Note: the PDK is modified. The flow below ran on ASAP7 with modified .lib files, in which the cells' delays, pin capacitances and power were randomly rescaled. The results are therefore not those of the original ASAP7. The other PDK files (.lef, .gds, wire RC) are unchanged.

## src/rtl/sobel_window_sched.sv

```systemverilog
// Sequencing controller for a 3-line Sobel window: steers raster pixels into a
// ring of three line buffers and issues one padded kernel command per output pixel.
module sobel_window_sched #(
  parameter int IMAGE_WIDTH_E = 9,
  parameter int IMAGE_HIGHT_E = 9
) (
  input  logic                     clk,
  input  logic                     reset,
  input  logic                     start,
  input  logic                     s_valid,
  output logic                     s_ready,
  output logic                     wr_en,
  output logic [1:0]               wr_sel,
  output logic [IMAGE_WIDTH_E-1:0] wr_addr,
  output logic                     k_valid,
  input  logic                     k_ready,
  output logic [IMAGE_HIGHT_E-1:0] k_row,
  output logic [IMAGE_WIDTH_E-1:0] k_col,
  output logic [1:0]               k_top_sel,
  output logic [1:0]               k_mid_sel,
  output logic [1:0]               k_bot_sel,
  output logic [3:0]               k_pad,
  output logic                     k_last,
  output logic                     busy,
  output logic                     done
);

  localparam int IMAGE_WIDTH = 2 ** IMAGE_WIDTH_E;
  localparam int IMAGE_HIGHT = 2 ** IMAGE_HIGHT_E;
  localparam logic [IMAGE_WIDTH_E-1:0] COL_MAX = IMAGE_WIDTH_E'(IMAGE_WIDTH - 1);
  localparam logic [IMAGE_HIGHT_E-1:0] ROW_MAX = IMAGE_HIGHT_E'(IMAGE_HIGHT - 1);
  localparam logic [IMAGE_HIGHT_E-1:0] ROW_PEN = IMAGE_HIGHT_E'(IMAGE_HIGHT - 2);
  localparam logic [IMAGE_WIDTH_E-1:0] COL_ZERO = {IMAGE_WIDTH_E{1'b0}};
  localparam logic [IMAGE_HIGHT_E-1:0] ROW_ZERO = {IMAGE_HIGHT_E{1'b0}};

  typedef enum logic [2:0] {
    IDLE = 3'd0,
    FILL = 3'd1,
    PROC = 3'd2,
    LOAD = 3'd3,
    DONE = 3'd4
  } state_t;

  // Ring phase advance: 0 -> 1 -> 2 -> 0, replaces a mod-3 divider.
  function automatic logic [1:0] rot3(input logic [1:0] p);
    case (p)
      2'd0:    rot3 = 2'd1;
      2'd1:    rot3 = 2'd2;
      default: rot3 = 2'd0;
    endcase
  endfunction

  state_t                   state, state_nx;
  logic [IMAGE_WIDTH_E-1:0] col, col_nx;
  logic [IMAGE_HIGHT_E-1:0] proc_row, proc_row_nx;
  logic [1:0]               load_ph, load_ph_nx;
  logic [1:0]               proc_ph, proc_ph_nx;
  logic                     px_acc, cmd_acc;

  assign px_acc  = s_valid & s_ready;
  assign cmd_acc = k_valid & k_ready;

  // Next-state and counter update logic.
  always_comb begin
    state_nx    = state;
    col_nx      = col;
    proc_row_nx = proc_row;
    load_ph_nx  = load_ph;
    proc_ph_nx  = proc_ph;
    case (state)
      IDLE: begin
        if (start) begin
          state_nx    = FILL;
          col_nx      = COL_ZERO;
          proc_row_nx = ROW_ZERO;
          load_ph_nx  = 2'd0;
          proc_ph_nx  = 2'd0;
        end else begin
          state_nx = IDLE;
        end
      end
      FILL, LOAD: begin
        if (px_acc && col == COL_MAX) begin
          col_nx     = COL_ZERO;
          load_ph_nx = rot3(load_ph);
          // FILL ends after line 1, LOAD after a single line
          if (state == LOAD || load_ph == 2'd1) begin
            state_nx = PROC;
          end else begin
            state_nx = state;
          end
        end else if (px_acc) begin
          col_nx = col + 1'b1;
        end else begin
          col_nx = col;
        end
      end
      PROC: begin
        if (cmd_acc && col == COL_MAX) begin
          col_nx      = COL_ZERO;
          proc_row_nx = proc_row + 1'b1;
          proc_ph_nx  = rot3(proc_ph);
          if (proc_row == ROW_MAX) begin
            state_nx = DONE;
          end else if (proc_row == ROW_PEN) begin
            state_nx = PROC;
          end else begin
            state_nx = LOAD;
          end
        end else if (cmd_acc) begin
          col_nx = col + 1'b1;
        end else begin
          col_nx = col;
        end
      end
      DONE:    state_nx = IDLE;
      default: state_nx = IDLE;
    endcase
  end

  // State, counters and registered handshake/status flags.
  always_ff @(posedge clk or posedge reset) begin
    if (reset) begin
      state    <= IDLE;
      col      <= COL_ZERO;
      proc_row <= ROW_ZERO;
      load_ph  <= 2'd0;
      proc_ph  <= 2'd0;
      s_ready  <= 1'b0;
      k_valid  <= 1'b0;
      busy     <= 1'b0;
      done     <= 1'b0;
    end else begin
      state    <= state_nx;
      col      <= col_nx;
      proc_row <= proc_row_nx;
      load_ph  <= load_ph_nx;
      proc_ph  <= proc_ph_nx;
      s_ready  <= (state_nx == FILL) || (state_nx == LOAD);
      k_valid  <= (state_nx == PROC);
      busy     <= (state_nx == FILL) || (state_nx == LOAD) || (state_nx == PROC);
      done     <= (state_nx == DONE);
    end
  end

  assign wr_en   = px_acc;
  assign wr_sel  = s_ready ? load_ph : 2'd0;
  assign wr_addr = s_ready ? col : COL_ZERO;

  // Command fields are forced to zero whenever no command is offered.
  assign k_row     = k_valid ? proc_row : ROW_ZERO;
  assign k_col     = k_valid ? col : COL_ZERO;
  assign k_mid_sel = k_valid ? proc_ph : 2'd0;
  assign k_bot_sel = k_valid ? rot3(proc_ph) : 2'd0;
  assign k_top_sel = k_valid ? rot3(rot3(proc_ph)) : 2'd0;
  assign k_pad     = k_valid ? {proc_row == ROW_ZERO, proc_row == ROW_MAX,
                                col == COL_ZERO, col == COL_MAX} : 4'b0000;
  assign k_last    = k_valid && (proc_row == ROW_MAX) && (col == COL_MAX);

endmodule

```

## config.mk

```make
export PLATFORM = asap7
export DESIGN_NAME = sobel_window_sched
export DESIGN_NICKNAME = d
export VERILOG_FILES = /design/src/rtl/sobel_window_sched.sv
export SDC_FILE = /design/constraint.sdc
export NUM_CORES = 1
export LEC_CHECK = 0
export ABC_AREA = 1
export ABC_CLOCK_PERIOD_IN_PS = 520
export BUFFER_PORTS_ARGS = -buffer_cell BUFx2_ASAP7_75t_R
export CAP_MARGIN = 20
export CORE_UTILIZATION = 44
export CORNER = TC
export CTS_BUF_LIST = BUFx8_ASAP7_75t_R
export CTS_CLUSTER_SIZE = 28
export DETAILED_ROUTE_END_ITERATION = 6
export PLACE_DENSITY_LB_ADDON = 0.2
export SLEW_MARGIN = 40
export SYNTH_ARGS = -nofsm -noshare
export SYNTH_HDL_FRONTEND = slang
export SYNTH_SLANG_ARGS = --single-unit
export TC_NLDM_LIB_FILES = /design/modified/asap7sc7p5t_AO_RVT_TT_nldm_211120.lib /design/modified/asap7sc7p5t_INVBUF_RVT_TT_nldm_220122.lib /design/modified/asap7sc7p5t_OA_RVT_TT_nldm_211120.lib /design/modified/asap7sc7p5t_SIMPLE_RVT_TT_nldm_211120.lib /design/modified/asap7sc7p5t_SEQ_RVT_TT_nldm_220123.lib
```

## constraint.sdc

```tcl
# times in ps, capacitances in fF
create_clock -name clk -period 520 [get_ports clk]
set_clock_uncertainty 15 [all_clocks]
set_input_delay 26 -clock clk [delete_from_list [all_inputs] [get_ports clk]]
set_output_delay 26 -clock clk [all_outputs]
set_load 2 [all_outputs]
```

## asap7_excerpts/config.mk

```make
# From asap7/config.mk (excerpt)
# The design's config.mk overrides what is set with ?=.
export DONT_USE_CELLS          = *x1p*_ASAP7* *xp*_ASAP7*
export DONT_USE_CELLS          += SDF* ICG*
export PLACE_DENSITY ?= 0.60
export MIN_ROUTING_LAYER       ?= M2
export MIN_CLK_ROUTING_LAYER   ?= M4
export MAX_ROUTING_LAYER       ?= M7
```

## asap7_excerpts/tech.lef

```lef
# From asap7/lef/asap7_tech_1x_201209.lef (excerpt)
LAYER M1
  TYPE ROUTING ;
  DIRECTION VERTICAL ;
  PITCH 0.036 ;
  WIDTH 0.018 ;
END M1
LAYER M2
  TYPE ROUTING ;
  DIRECTION HORIZONTAL ;
  WIDTH 0.018 ;
  PITCH 0.045 0.036 ;
END M2
LAYER M3
  TYPE ROUTING ;
  DIRECTION VERTICAL ;
  PITCH 0.036 ;
  WIDTH 0.018 ;
END M3
LAYER M4
  TYPE ROUTING ;
  DIRECTION HORIZONTAL ;
  PITCH 0.048 ;
  WIDTH 0.024 ;
END M4
LAYER M5
  TYPE ROUTING ;
  DIRECTION VERTICAL ;
  PITCH 0.048 ;
  WIDTH 0.024 ;
END M5
LAYER M6
  TYPE ROUTING ;
  DIRECTION HORIZONTAL ;
  PITCH 0.064 ;
  WIDTH 0.032 ;
END M6
LAYER M7
  TYPE ROUTING ;
  DIRECTION VERTICAL ;
  PITCH 0.064 ;
  WIDTH 0.032 ;
  TYPE ROUTING ;
  DIRECTION VERTICAL ;
END M7
# From asap7/lef/asap7sc7p5t_28_R_1x_220121a.lef (excerpt)
SITE asap7sc7p5t
  CLASS CORE ;
  SIZE 0.054 BY 0.270 ;
END asap7sc7p5t
```

## asap7_excerpts/setRC.tcl

```tcl
# From asap7/setRC.tcl (excerpt)
# kohm/um and fF/um, for estimates until the routed wires are extracted.
set_layer_rc -layer M2 -resistance 4.62311E-02 -capacitance 1.84542E-01
set_layer_rc -layer M3 -resistance 3.63251E-02 -capacitance 1.53955E-01
set_layer_rc -layer M4 -resistance 2.03083E-02 -capacitance 1.89434E-01
set_layer_rc -layer M5 -resistance 1.93005E-02 -capacitance 1.71593E-01
set_layer_rc -layer M6 -resistance 1.18619E-02 -capacitance 1.76146E-01
set_layer_rc -layer M7 -resistance 1.25311E-02 -capacitance 1.47030E-01
set_wire_rc -signal -resistance 3.23151E-02 -capacitance 1.73323E-01
set_wire_rc -clock -resistance 5.13971E-02 -capacitance 1.44549E-01
```

## asap7_excerpts/modified/cells.lib

```liberty
/* modified .lib (not the original values) */
/* An excerpt, not the whole library; the values are the modified ones that the flow read. Cells:
   for some kinds of gate, the type with the most total area after synthesis of the first run. It
   also covers part of the worst setup path after synthesis of the first run. Delay tables are given
   for some arcs of that path, cut to the rows and columns near its slews and loads. Of an arc's
   conditions, only those that set its delay on the path are kept. Further tables are examples, with
   their first few index points only. All files have the units and conditions of the first. Other
   cells, attributes and tables are omitted. */
/* /design/modified/asap7sc7p5t_AO_RVT_TT_nldm_211120.lib (modified) */
library (asap7sc7p5t_AO_RVT_TT_nldm_211120) {
  delay_model : table_lookup;
  capacitive_load_unit (1,ff);
  leakage_power_unit : "1pW";
  time_unit : "1ps";
  voltage_unit : "1V";
  input_threshold_pct_fall : 50;
  input_threshold_pct_rise : 50;
  nom_voltage : 0.7;
  output_threshold_pct_fall : 50;
  output_threshold_pct_rise : 50;
  slew_lower_threshold_pct_fall : 10;
  slew_lower_threshold_pct_rise : 10;
  slew_upper_threshold_pct_fall : 90;
  slew_upper_threshold_pct_rise : 90;
  lu_table_template (delay_template_7x7_x1) {
    variable_1 : input_net_transition;
    variable_2 : total_output_net_capacitance;
  }
  power_lut_template (power_template_7x7_x1) {
    variable_1 : input_transition_time;
    variable_2 : total_output_net_capacitance;
  }
  cell (AOI21x1_ASAP7_75t_R) {
    area : 0.11664;
    leakage_power () {
      value : 134.577;
    }
    pin (Y) {
      direction : output;
      function : "(!A1 * !B) + (!A2 * !B)";
      timing () {
        related_pin : "A2";
        timing_sense : negative_unate;
        timing_type : combinational;
        cell_rise (delay_template_7x7_x1) {
          index_1 ("5, 10");
          index_2 ("5.76, 11.52");
          values ( \
            "19.9968, 34.9178", \
            "20.957, 35.8833" \
          );
        }
      }
      timing () {
        related_pin : "B";
        timing_sense : negative_unate;
        timing_type : combinational;
        when : "(A1 * !A2)";
        cell_rise (delay_template_7x7_x1) {
          index_1 ("5, 10");
          index_2 ("0.72, 1.44");
          values ( \
            "6.88499, 8.8237", \
            "7.87525, 9.84913" \
          );
        }
      }
      internal_power () {
        related_pin : "B";
        when : "(!A1 * !A2)";
        rise_power (power_template_7x7_x1) {
          index_1 ("5, 10");
          index_2 ("0.36, 0.72, 1.44");
          values ( \
            "0.180096, 0.182899, 0.186318", \
            "0.176018, 0.179503, 0.182656" \
          );
        }
      }
    }
    pin (A1) {
      direction : input;
      capacitance : 1.3684;
    }
    pin (A2) {
      direction : input;
      capacitance : 1.18485;
    }
    pin (B) {
      direction : input;
      capacitance : 1.39528;
    }
  }
}
/* /design/modified/asap7sc7p5t_INVBUF_RVT_TT_nldm_220122.lib (modified) */
library (asap7sc7p5t_INVBUF_RVT_TT_nldm_211120) {
  lu_table_template (delay_template_7x7_x1) {
    variable_1 : input_net_transition;
    variable_2 : total_output_net_capacitance;
  }
  cell (BUFx2_ASAP7_75t_R) {
    area : 0.0729;
    leakage_power () {
      value : 107.777;
    }
    pin (Y) {
      direction : output;
      function : "A";
    }
    pin (A) {
      direction : input;
      capacitance : 0.667849;
    }
  }
  cell (BUFx6f_ASAP7_75t_R) {
    area : 0.1458;
    pin (Y) {
      direction : output;
      function : "A";
      timing () {
        related_pin : "A";
        timing_sense : positive_unate;
        timing_type : combinational;
        cell_rise (delay_template_7x7_x1) {
          index_1 ("20, 40");
          index_2 ("5.76, 11.52");
          values ( \
            "16.8205, 20.0436", \
            "20.6649, 23.9234" \
          );
        }
      }
    }
    pin (A) {
      direction : input;
      capacitance : 1.50359;
    }
  }
  cell (INVx1_ASAP7_75t_R) {
    area : 0.04374;
    leakage_power () {
      value : 42.4618;
    }
    pin (Y) {
      direction : output;
      function : "!A";
      timing () {
        related_pin : "A";
        timing_sense : negative_unate;
        timing_type : combinational;
        cell_rise (delay_template_7x7_x1) {
          index_1 ("5, 10");
          index_2 ("0.72, 1.44, 2.88");
          values ( \
            "7.11436, 10.1365, 16.0428", \
            "8.96034, 11.9644, 17.8323" \
          );
        }
      }
    }
    pin (A) {
      direction : input;
      capacitance : 0.719116;
    }
  }
}
/* /design/modified/asap7sc7p5t_OA_RVT_TT_nldm_211120.lib (modified) */
library (asap7sc7p5t_OA_RVT_TT_nldm_211120) {
  lu_table_template (delay_template_7x7_x1) {
    variable_1 : input_net_transition;
    variable_2 : total_output_net_capacitance;
  }
  cell (OAI21x1_ASAP7_75t_R) {
    area : 0.11664;
    leakage_power () {
      value : 201.722;
    }
    pin (Y) {
      direction : output;
      function : "(!A1 * !A2) + (!B)";
      timing () {
        related_pin : "A1";
        timing_sense : negative_unate;
        timing_type : combinational;
        cell_rise (delay_template_7x7_x1) {
          index_1 ("5, 10");
          index_2 ("0.72, 1.44");
          values ( \
            "8.98849, 11.4678", \
            "10.3083, 12.8125" \
          );
        }
      }
    }
    pin (A1) {
      direction : input;
      capacitance : 1.27926;
    }
    pin (A2) {
      direction : input;
      capacitance : 1.09537;
    }
    pin (B) {
      direction : input;
      capacitance : 1.43829;
    }
  }
}
/* /design/modified/asap7sc7p5t_SIMPLE_RVT_TT_nldm_211120.lib (modified) */
library (asap7sc7p5t_SIMPLE_RVT_TT_nldm_211120) {
  lu_table_template (delay_template_7x7_x1) {
    variable_1 : input_net_transition;
    variable_2 : total_output_net_capacitance;
  }
  power_lut_template (power_template_7x7_x1) {
    variable_1 : input_transition_time;
    variable_2 : total_output_net_capacitance;
  }
  cell (AND2x2_ASAP7_75t_R) {
    area : 0.08748;
    leakage_power () {
      value : 214.194;
    }
    pin (Y) {
      direction : output;
      function : "(A * B)";
    }
    pin (A) {
      direction : input;
      capacitance : 0.705656;
    }
    pin (B) {
      direction : input;
      capacitance : 0.76843;
    }
  }
  cell (AND2x4_ASAP7_75t_R) {
    area : 0.1458;
    pin (Y) {
      direction : output;
      function : "(A * B)";
      timing () {
        related_pin : "A";
        timing_sense : positive_unate;
        timing_type : combinational;
        cell_fall (delay_template_7x7_x1) {
          index_1 ("5, 10, 20, 40");
          index_2 ("2.88, 5.76, 11.52");
          values ( \
            "11.5751, 13.4242, 16.5925", \
            "12.6231, 14.476, 17.6453", \
            "14.8496, 16.7129, 19.8658", \
            "18.8674, 20.7293, 23.9394" \
          );
        }
      }
    }
    pin (A) {
      direction : input;
      capacitance : 1.49332;
    }
    pin (B) {
      direction : input;
      capacitance : 1.44017;
    }
  }
  cell (AND3x2_ASAP7_75t_R) {
    area : 0.10206;
    pin (Y) {
      direction : output;
      function : "(A * B * C)";
      timing () {
        related_pin : "A";
        timing_sense : positive_unate;
        timing_type : combinational;
        cell_fall (delay_template_7x7_x1) {
          index_1 ("5, 10");
          index_2 ("1.44, 2.88, 5.76");
          values ( \
            "9.786, 11.5415, 14.5985", \
            "10.8985, 12.6549, 15.718" \
          );
        }
      }
    }
    pin (A) {
      direction : input;
      capacitance : 0.862069;
    }
    pin (B) {
      direction : input;
      capacitance : 0.804175;
    }
    pin (C) {
      direction : input;
      capacitance : 0.852806;
    }
  }
  cell (NAND2x1_ASAP7_75t_R) {
    area : 0.08748;
    leakage_power () {
      value : 111.307;
    }
    pin (Y) {
      direction : output;
      function : "(!A) + (!B)";
      timing () {
        related_pin : "A";
        timing_sense : negative_unate;
        timing_type : combinational;
        cell_rise (delay_template_7x7_x1) {
          index_1 ("5, 10");
          index_2 ("0.72, 1.44");
          values ( \
            "8.82053, 11.3401", \
            "10.2786, 12.8809" \
          );
        }
      }
    }
    pin (A) {
      direction : input;
      capacitance : 1.36645;
    }
    pin (B) {
      direction : input;
      capacitance : 1.36666;
    }
  }
  cell (NOR2x1_ASAP7_75t_R) {
    area : 0.08748;
    leakage_power () {
      value : 66.4709;
    }
    pin (Y) {
      direction : output;
      function : "(!A * !B)";
      internal_power () {
        related_pin : "B";
        rise_power (power_template_7x7_x1) {
          index_1 ("5, 10, 20");
          index_2 ("0.72, 1.44");
          values ( \
            "0.157376, 0.16046", \
            "0.152386, 0.157132", \
            "0.148961, 0.151489" \
          );
        }
      }
    }
    pin (A) {
      direction : input;
      capacitance : 1.24169;
    }
    pin (B) {
      direction : input;
      capacitance : 1.2613;
    }
  }
  cell (NOR2x2_ASAP7_75t_R) {
    area : 0.1458;
    pin (Y) {
      direction : output;
      function : "(!A * !B)";
      timing () {
        related_pin : "B";
        timing_sense : negative_unate;
        timing_type : combinational;
        cell_fall (delay_template_7x7_x1) {
          index_1 ("10, 20, 40, 80");
          index_2 ("1.44, 2.88, 5.76, 11.52");
          values ( \
            "6.97229, 8.8385, 12.5403, 19.7458", \
            "8.97089, 11.3582, 15.2126, 22.373", \
            "11.7178, 15.0035, 20.0205, 27.8217", \
            "15.4707, 19.8697, 26.8157, 37.1543" \
          );
        }
      }
    }
    pin (A) {
      direction : input;
      capacitance : 2.39418;
    }
    pin (B) {
      direction : input;
      capacitance : 2.54303;
    }
  }
  cell (OR3x1_ASAP7_75t_R) {
    area : 0.08748;
    leakage_power () {
      value : 93.8472;
    }
    pin (Y) {
      direction : output;
      function : "(A) + (B) + (C)";
      timing () {
        related_pin : "A";
        timing_sense : positive_unate;
        timing_type : combinational;
        cell_rise (delay_template_7x7_x1) {
          index_1 ("5, 10");
          index_2 ("0.72, 1.44, 2.88");
          values ( \
            "8.64806, 10.6372, 14.4175", \
            "9.73726, 11.7227, 15.5089" \
          );
        }
      }
    }
    pin (A) {
      direction : input;
      capacitance : 0.68615;
    }
    pin (B) {
      direction : input;
      capacitance : 0.641552;
    }
    pin (C) {
      direction : input;
      capacitance : 0.641884;
    }
  }
  cell (TIEHIx1_ASAP7_75t_R) {
    area : 0.04374;
    leakage_power () {
      value : 0.832991;
    }
    pin (H) {
      direction : output;
      function : "1";
    }
  }
  cell (XOR2x2_ASAP7_75t_R) {
    area : 0.16038;
    leakage_power () {
      value : 165.114;
    }
    pin (Y) {
      direction : output;
      function : "(A * !B) + (!A * B)";
      timing () {
        related_pin : "A";
        timing_sense : positive_unate;
        timing_type : combinational;
        when : "!B";
        cell_rise (delay_template_7x7_x1) {
          index_1 ("5, 10");
          index_2 ("1.44, 2.88");
          values ( \
            "16.5741, 19.385", \
            "17.442, 20.251" \
          );
        }
      }
    }
    pin (A) {
      direction : input;
      capacitance : 0.911629;
    }
    pin (B) {
      direction : input;
      capacitance : 0.962311;
    }
  }
}
/* /design/modified/asap7sc7p5t_SEQ_RVT_TT_nldm_220123.lib (modified) */
library (asap7sc7p5t_SEQ_RVT_TT_nldm_220123) {
  lu_table_template (delay_template_7x7) {
    variable_1 : input_net_transition;
    variable_2 : total_output_net_capacitance;
  }
  power_lut_template (passive_power_template_7x1) {
    variable_1 : input_transition_time;
  }
  cell (DFFASRHQNx1_ASAP7_75t_R) {
    area : 0.37908;
    leakage_power () {
      value : 288.555;
    }
    pin (QN) {
      direction : output;
      function : "IQN";
      timing () {
        related_pin : "CLK";
        timing_sense : non_unate;
        timing_type : rising_edge;
        cell_rise (delay_template_7x7) {
          index_1 ("5, 10");
          index_2 ("2.88, 5.76, 11.52, 23.04");
          values ( \
            "50.7012, 61.7048, 80.6419, 116.525", \
            "52.0497, 63.054, 81.9913, 117.874" \
          );
        }
      }
    }
    pin (CLK) {
      direction : input;
      capacitance : 0.657317;
      internal_power () {
        when : "(!D * !RESETN * !SETN * !QN)";
        rise_power (passive_power_template_7x1) {
          index_1 ("5, 10, 20");
          values ( \
            "0.130837, 0.129413, 0.127022" \
          );
        }
      }
    }
    pin (D) {
      direction : input;
      capacitance : 0.797584;
    }
    pin (RESETN) {
      direction : input;
      capacitance : 1.0505;
    }
    pin (SETN) {
      direction : input;
      capacitance : 1.53282;
    }
    ff (IQN,IQNN) {
      clear : "!SETN";
      clocked_on : "CLK";
      next_state : "!D";
      preset : "!RESETN";
    }
  }
}
```

# results with the modified .lib
Word-level counts from Yosys, hierarchy flattened. Cells that the tools add are included.

Logic and storage cells: 82. Register bits after elaboration: 29. Output and inout port bits: 45. Input port bits: 5.

Add/subtract/negate cells: 2. Muxes and demuxes: 31. Bitwise operators: 2. Equal/unequal tests: 18. Reductions and logical operators: 20.

Operator list (count): 9-bit two-way mux (9); 9-bit == test (second input constant) (3); 9-bit case mux with 3 select lines (1); 2-bit case mux with 2 select lines (5); 9-bit by 1-bit adder with 9-bit output (second input constant) (2); 9-bit zero test (2); 9-bit case mux with 2 select lines (1); 2-bit two-way mux (7); 3-bit by 2-bit == test with 1-bit output (second input constant) (4); 3-bit two-way mux (4); 3-bit case mux with 3 select lines (1); 2-bit by 1-bit == test with 1-bit output (second input constant) (3); 3-bit by 1-bit == test with 1-bit output (second input constant) (2); 2-bit zero test (3); 2-bit != test (second input constant) (3); 3-bit != test (second input constant) (2); 3-bit AND reduction (2); 1-bit logical AND (4); 4-bit two-way mux (1); 4-bit AND reduction (1); 2-bit nonzero test (2); 3-bit == test (second input constant) (1); 3-bit zero test (1); 1-bit logical OR (3); other kinds (4) (6).

Depth between registers and ports, before layout. Gate-level depths: netlist of the first run.

Word-level depth: 8. Mapped depth: 9. Mapped depth without buffers: 7.

Worst setup path before layout of the first run. No wires, ideal clock.

Path kind: register to register. From: register col[1]. To: register proc_row[2]. Stages on the path, launching flop included: 9. Library setup time: 17.0 ps. Data required time: 488.0 ps. Setup slack: 297.5 ps. Arrival time: 190.5 ps. Buffers on the path: 1. Clock period less this slack: 222.5 ps. Cells stage by stage: DFFASRHQNx1 > NOR2x2 > AND2x4 > AND2x4 > AND3x2 > AOI21x1 > BUFx6f > NOR2x2 > AOI21x1.

Cells in the longest elaborated chain, start to end: 4.

Ends and longest elaborated chain: start, declared (line 54) `logic [IMAGE_WIDTH_E-1:0] col, col_nx;`; start signal, assigned (line 135) `col <= col_nx;`; 9-bit == test (line 99) `if (cmd_acc && col == COL_MAX) begin`; 1-bit logical AND (line 99); 2-bit != test (no source line); 3-bit AND reduction (no source line); end signal, assigned (line 136) `proc_row <= proc_row_nx;`; end, declared (line 55) `logic [IMAGE_HIGHT_E-1:0] proc_row, proc_row_nx;`.

No other way between the ends. A chain may end at the register's enable or synchronous reset.

Worst setup path after layout of the first run.
From: register state[0]. To: register proc_row[8].

Cells in the longest elaborated chain, start to end: 3. Elaborated cells between the ends (all ways): 7. Those cells by class: eq/ne: 3; mux: 1; reduce/logical: 3.

Ends and longest elaborated chain: start, declared (line 53) `state_t state, state_nx;`; start signal, assigned (line 134) `state <= state_nx;`; 3-bit by 2-bit == test with 1-bit output or 3-bit zero test (tied branches) (line 70) `case (state)`; 2-bit != test (no source line) or 2-bit nonzero test (tied branches); 3-bit AND reduction (no source line).

Several ways; a longest one is shown, not always the timed one.

The excerpt's cells in the synthesized netlist of the first run.
Cells by type: DFFASRHQNx1 (count 28, area 10.614 um^2); NOR2x1 (count 50, area 4.374 um^2); AOI21x1 (count 14, area 1.633 um^2); AND2x2 (count 18, area 1.575 um^2); INVx1 (count 31, area 1.356 um^2); XOR2x2 (count 5, area 0.802 um^2); AND2x4 (count 4, area 0.583 um^2); OAI21x1 (count 4, area 0.467 um^2); BUFx2 (count 6, area 0.437 um^2); NAND2x1 (count 5, area 0.437 um^2); NOR2x2 (count 3, area 0.437 um^2); OR3x1 (count 5, area 0.437 um^2); BUFx6f (count 2, area 0.292 um^2); AND3x2 (count 1, area 0.102 um^2); TIEHIx1 (count 1, area 0.044 um^2); other types (16) (count 61, area 6.401 um^2); total (count 238, area 29.991 um^2).

Cell delays on the worst setup path before layout of the first run. No wires, ideal clock.

Path kind: register to register. Launch clock arrival: 0.0 ps.

Arc by arc: DFFASRHQNx1 (arc CLK->QN, edge in and out rise->rise, input transition 0.0 ps, fanout 5, output load 6.49 fF, arc delay 62.7 ps); NOR2x2 (arc B->Y, edge in and out rise->fall, input transition 54.0 ps, fanout 7, output load 7.32 fF, arc delay 24.7 ps); AND2x4 (arc A->Y, edge in and out fall->fall, input transition 28.0 ps, fanout 6, output load 5.83 fF, arc delay 18.4 ps); AND2x4 (arc A->Y, edge in and out fall->fall, input transition 8.9 ps, fanout 3, output load 3.04 fF, arc delay 12.5 ps); AND3x2 (arc A->Y, edge in and out fall->fall, input transition 6.0 ps, fanout 3, output load 2.72 fF, arc delay 11.6 ps); AOI21x1 (arc A2->Y, edge in and out fall->rise, input transition 8.1 ps, fanout 5, output load 5.96 fF, arc delay 21.1 ps); BUFx6f (arc A->Y, edge in and out rise->rise, input transition 38.8 ps, fanout 10, output load 11.15 fF, arc delay 23.5 ps); NOR2x2 (arc B->Y, edge in and out rise->fall, input transition 16.1 ps, fanout 1, output load 1.39 fF, arc delay 8.1 ps); AOI21x1 (arc B->Y, edge in and out fall->rise, input transition 9.0 ps, fanout 1, output load 0.80 fF, arc delay 7.9 ps).

Arrival time: 190.5 ps. Data required time: 488.0 ps. Setup slack: 297.5 ps.

# results with the modified .lib
==> results of run 1 <==
[worst min-delay path by stage]
| stage | depth (start not counted) | end |
|---|---|---|
| 2_1_floorplan | 3 | col[7] |
| 3_3_place_gp | 1 | proc_row[8] |
| 3_5_place_dp | 1 | proc_row[8] |
| 4_1_cts | 3 | col[5] |
| 5_1_grt | 3 | proc_row[6] |
| 6_report | 3 | proc_ph[0] |
[per-layer routing]
metal / GRT usage, % / vias to the layer above / routed length [µm]
M1: - / 881 / -
M2: 16.2 / 1162 / 225
M3: 13.4 / 117 / 277
M4: 2.07 / 29 / 52
M5: 2.07 / 0 / 26
M6: 0 / 0 / 0
M7: 0 / - / 0
[flip-flops by register name, indices dropped and copies added (netlist names)]
signal    count
done          1
load_ph       2
proc_row      9
busy          1
state         3
proc_ph       2
col           9
k_valid       1
[layout make-up]
cell class	instances	area, µm²
flip-flops and latches	28	10.6
repair buffers	51	3.75
multi-input cells	163	16.7
tie cells	28	1.22
well taps	60	1.75
fillers	391	30.2
clock buffers	3	0.525
clock inverters	1	0.0583
inverters	35	1.68
[power by group]
group | internal [W] | switching, W | leakage (nW) | total [W]
clock network | 0.0000148 | 0.0000257 | 0.608 | 0.0000405
logic | 0.0000146 | 0.0000248 | 26.6 | 0.0000395
registers | 0.0000272 | 0.0000176 | 4.74 | 0.0000448
[cells in the final DEF (no fill, tap or decap), drive strengths merged]
| cell type | synthesis | routed |
|---|---|---|
| AOI22 | 1 | 1 |
| NOR2 | 53 | 53 |
| AO22 | 9 | 9 |
| AND2 | 22 | 22 |
| XOR2 | 5 | 5 |
| OR3 | 5 | 5 |
| INV | 35 | 36 |
| AO32 | 1 | 1 |
| DFFASRHQN | 28 | 28 |
| AND5 | 4 | 4 |
| AND4 | 3 | 3 |
| AOI21 | 14 | 14 |
| OAI21 | 4 | 4 |
| OR2 | 1 | 1 |
| BUF | 11 | 54 |
| TIEHI | 1 | 28 |
| AO31 | 2 | 2 |
| OA21 | 1 | 1 |
| NAND2 | 6 | 6 |
| AND3 | 19 | 19 |
| AO21 | 13 | 13 |
[metrics by stage]
stage	worst slack, ps	total power [W]	hold WS, ps
2_1_floorplan	297	0.0000782	34.9
6_report	222	0.000125	5.78
3_5_place_dp	222	0.0000850	43.2
4_1_cts	225	0.000126	7.88
3_3_place_gp	227	0.0000846	43.0
5_1_grt	216	0.000131	7.87
[cells by family after synthesis]
kind of cell	count (synthesis)
flops	28
compound gates	45
xor+xnor	5
buf+inv	46
other cells	1
simple gates	113
[critical path, stage by stage (launching register included)]
cell	delay, ps
DFFASRHQNx1	106
AND2x4	29
NAND2x2	24
INVx8	18
AOI21x1	52
NOR2x1	22
AOI21x1	12
==> impl_metrics.py, run 1 <==
metrics = {
    "final_layout": {
        "antenna-diode-count": 0,
        "final_core_util_pct": 54.5,
        "drive_above_1_share_pct": 32.7,
        "synthToLayoutAreaGrowth_pct": 20.9,
        "final_area_um2": 36.3,
        "final_nets": 315,
        "final_cells": 369,
    },
    "logic_synthesis": {
        "yosys_warnings": 1,
        "syn_area_per_cell_um2": 0.126,
        "synth-seq-cells": 28,
        "yosys-top-cells-area": "DFFASRHQNx1, NOR2x1, AOI21x1",
        "yosysMostFrequentCell": "NOR2x1",
        "synth_common_cells": "NOR2x1, INVx1, DFFASRHQNx1",
        "syn_inst": 238,
        "synth-adder-area-share_pct": 0,
        "synth_top_area_share_pct": 35.4,
        "synthFlopType": "DFFASRHQNx1",
        "synth_compound_area_share_pct": 17.7,
        "synth.distinct_cells": 31,
        "yosysTopAreaCell": "DFFASRHQNx1",
        "synth-simple-area-share_pct": 35.2,
        "yosysSeqAreaShare_pct": 35.4,
        "synthArstFlopShare_pct": 100,
        "netlist_area_um2": 30.0,
        "synth_comb_area_leader": "simple AND/OR/NAND/NOR gates",
        "synthXorXnorAreaFrac_pct": 2.67,
    },
    "setup_path": {
        "reg2regPathDepth": 6,
        "cp-end-kind": "flop",
        "rr_startpoint": "state[0]",
        "cp-startpoint": "state[0]",
        "required_ps": 528,
        "r2r-end": "proc_row[8]",
        "r2r_slack_ps": 222,
        "worstPathArrival_ps": 305,
        "worstPathMaxFanout": 15,
        "path_class": "reg -> reg",
        "cp-endpoint": "proc_row[8]",
        "critPathLaunchType": "flop",
    },
    "clock_network": {
        "path_clk_slew_ps": 17,
        "cts_resized": 0,
        "cts-buffers-inserted": 3,
        "cts_setup_buffers": 0,
        "cts_root_buf": "BUFx8",
        "clock_latency_ps": 37,
        "cts_tree": "done",
        "numClockSinks": 28,
        "postCtsHoldBufs": 0,
        "clk_path_buf_depth": 2,
        "h-tree-depth": 1,
    },
    "sta": {
        "hold_viol_final": 0,
        "fin_crit_sh_pct": 57.2,
        "slew_headroom_pct": 51.4,
        "setup_viol": 0,
        "period_needed_ps": 298,
        "worst-slew-pin-transition_ps": 155,
        "max_freq_mhz": 3360,
        "finalSetupTns_ps": 0,
        "grt_setup_unrepaired": "false",
        "drv_slew": 0,
    },
    "placement": {
        "dp_cells": 365,
        "place.gp.congestion": 0.544,
        "placed_area_um2": 35.7,
        "io_buffers": 49,
        "dp_hpwl_um": 450,
    },
    "die": {
        "ios": 50,
        "die_x_um": 10.3,
        "die-area_um2": 105,
        "rows": 30,
        "coreArea_um2": 66.5,
        "die_h_um": 10.3,
        "start_util_pct": 45.1,
    },
    "power": {
        "p_leak_nw": 31.9,
        "ir_worst_vdd_v": 0.00143,
        "power_density_nw_per_um2": 3440,
    },
    "routing": {
        "routedWlPerCell_um": 1.58,
        "vias": 2189,
        "drt_iter0_drc": 56,
        "ant_nets": 0,
        "drc": 0,
        "first_pass_iters": 4,
        "routed_wl_um": 582,
        "viasPerCell": 5.93,
    },
    "grt": {
        "gr-total-overflow": 0,
        "grt_pass1_vias": 2006,
        "grt_max_degree": 29,
        "grt_pass1_wl_um": 917,
        "grt_usage_pct": 6.90,
    },
    "hold_path": {
        "hold_path.class": "in -> async",
    },
    "outcome": {
        "status": "complete, no violations",
    },
    "flow_run": {
        "drv_cap": 0,
    },
}
Power figures use the tool's default switching activity.
==> inputs of run 2 (changes only) <==
Settings changed: ABC_CLOCK_PERIOD_IN_PS 520 to 280.
Clock period 520 ps to 280 ps, I/O delays scaled along.
# results with the modified .lib
==> impl_metrics.py, run 2 (synthesized netlist as in run 1, its figures left out) <==
metrics = {
    "grt": {
        "grt_max_degree": 29,
        "grt_pass1_wl_um": 951,
        "grt_pass1_vias": 2067,
        "grt_usage_pct": 7.12,
        "gr-total-overflow": 0,
    },
    "sta": {
        "finalSetupTns_ps": 0,
        "fin_crit_sh_pct": 87.7,
        "worst-slew-pin-transition_ps": 88.5,
        "slew_headroom_pct": 72.3,
        "hold_viol_final": 0,
        "drv_slew": 0,
        "max_freq_mhz": 4070,
        "grt_setup_unrepaired": "false",
        "period_needed_ps": 246,
        "hold_ws_ps": 4.64,
        "setup_viol": 0,
    },
    "routing": {
        "drt_iter0_drc": 49,
        "wl_m4_um": 57,
        "ant_nets": 0,
        "first_pass_iters": 2,
        "routed-wl-m3_um": 276,
        "m2_length_um": 230,
        "routed_wl_um": 587,
        "viasPerCell": 6.04,
        "vias": 2254,
        "routedWlPerCell_um": 1.57,
        "drc": 0,
    },
    "setup_path": {
        "path_class": "reg -> out",
        "critPathLaunchType": "flop",
        "cp-end-kind": "primary output",
        "r2r_slack_ps": 45,
        "reg2regPathDepth": 8,
        "r2r-end": "proc_row[7]",
        "worstPathMaxFanout": 6,
        "worstPathArrival_ps": 217,
        "rr_startpoint": "col[1]",
        "required_ps": 251,
    },
    "final_layout": {
        "final_cell_mix": "BUFx2, NOR2x1, INVx1",
        "n_fill_cell": 397,
        "synthToLayoutAreaGrowth_pct": 22.1,
        "regArea_um2": 10.6,
        "final_common_cell": "BUFx2",
        "final_nets": 320,
        "antenna-diode-count": 0,
        "drive_above_1_share_pct": 33.5,
        "largest_registers": "col x9, proc_row x9, state x3",
        "multi_input_area_um2": 16.7,
        "final_cells": 373,
        "final_area_um2": 36.6,
    },
    "clock_network": {
        "cts_setup_buffers": 0,
        "clk_path_buf_depth": 2,
        "cts-buffers-inserted": 3,
        "cts_root_buf": "BUFx8",
        "path_clk_slew_ps": 17,
        "numClockSinks": 28,
        "clock_latency_ps": 38,
        "cts_tree": "done",
        "h-tree-depth": 1,
    },
    "die": {
        "rows": 30,
        "start_util_pct": 45.1,
        "coreArea_um2": 66.5,
        "die-area_um2": 105,
        "ios": 50,
        "die_h_um": 10.3,
        "die_x_um": 10.3,
    },
    "placement": {
        "place.gp.congestion": 0.580,
        "io_buffers": 49,
        "dp_cells": 368,
        "dp_hpwl_um": 458,
        "placed_area_um2": 35.9,
    },
    "power": {
        "p_leak_nw": 32.4,
        "ir_worst_vdd_v": 0.00261,
        "power_density_nw_per_um2": 6300,
        "power_w": 0.000231,
    },
    "flow_run": {
        "drv_cap": 0,
    },
    "hold_path": {
        "hold_path.class": "in -> reg",
        "min_path_cells": 5,
        "hold_end": "col[7]",
        "hp-start": "s_valid",
    },
    "outcome": {
        "status": "complete, no violations",
    },
}
-- run 2: worst max path at each step --
stage	from	end	cells after the start
5_1_grt	proc_row[1]	k_last	5
2_1_floorplan	col[1]	proc_row[2]	8
3_5_place_dp	col[1]	proc_row[3]	8
4_1_cts	proc_row[1]	k_last	5
3_3_place_gp	col[1]	proc_row[3]	8
6_report	proc_row[1]	k_last	5
-- run 2: final cells by class --
type / instances / share of cell area, %
clock buffer: 3 / 1.43
inverter: 35 / 4.58
multi-input combinational: 163 / 45.5
sequential: 28 / 29.0
tap: 60 / 4.78
tie: 28 / 3.35
timing repair buffer: 56 / 11.4
-- run 2: worst max-delay path, cell delays in order, from the launching register on --
cell,delay (ps)
DFFASRHQNx1,69
NOR2x1,28
AND2x2,21
AND3x1,28
AND2x2,16
BUFx2,14
-- run 2: power breakdown --
| part | internal, W | switching [W] | leakage [nW] |
|---|---|---|---|
| Combinational | 0.0000281 | 0.0000479 | 27.1 |
| Clock | 0.0000268 | 0.0000469 | 0.566 |
| Sequential | 0.0000505 | 0.0000304 | 4.74 |
| Total | 0.000105 | 0.000125 | 32.4 |
-- run 2: repair_timing --
item                       in CTS  in global routing
setup endpoints to repair       0                  0
hold buffers                    2                  0
resized for setup               0                  0
hold endpoints to repair       29                  0
-- run 2: layer usage --
layer | vias to the layer above | GRT usage, % | share of wire [%]
M6 | 0 | 0 | 0
M4 | 27 | 1.79 | 9.7
M3 | 120 | 13.9 | 47
M7 | - | 0 | 0
M1 | 890 | - | -
M2 | 1217 | 16.6 | 39
M5 | 0 | 2.36 | 4.1
-- run 2: through the flow --
step / setup slack, ps / util [%]
5_1_grt: 28.1 / 55.1
3_3_place_gp: 49.7 / 54.1
3_5_place_dp: 46.8 / 54.1
4_1_cts: 35.3 / 55.1
2_1_floorplan: 57.5 / -
6_report: 34.5 / 55.1
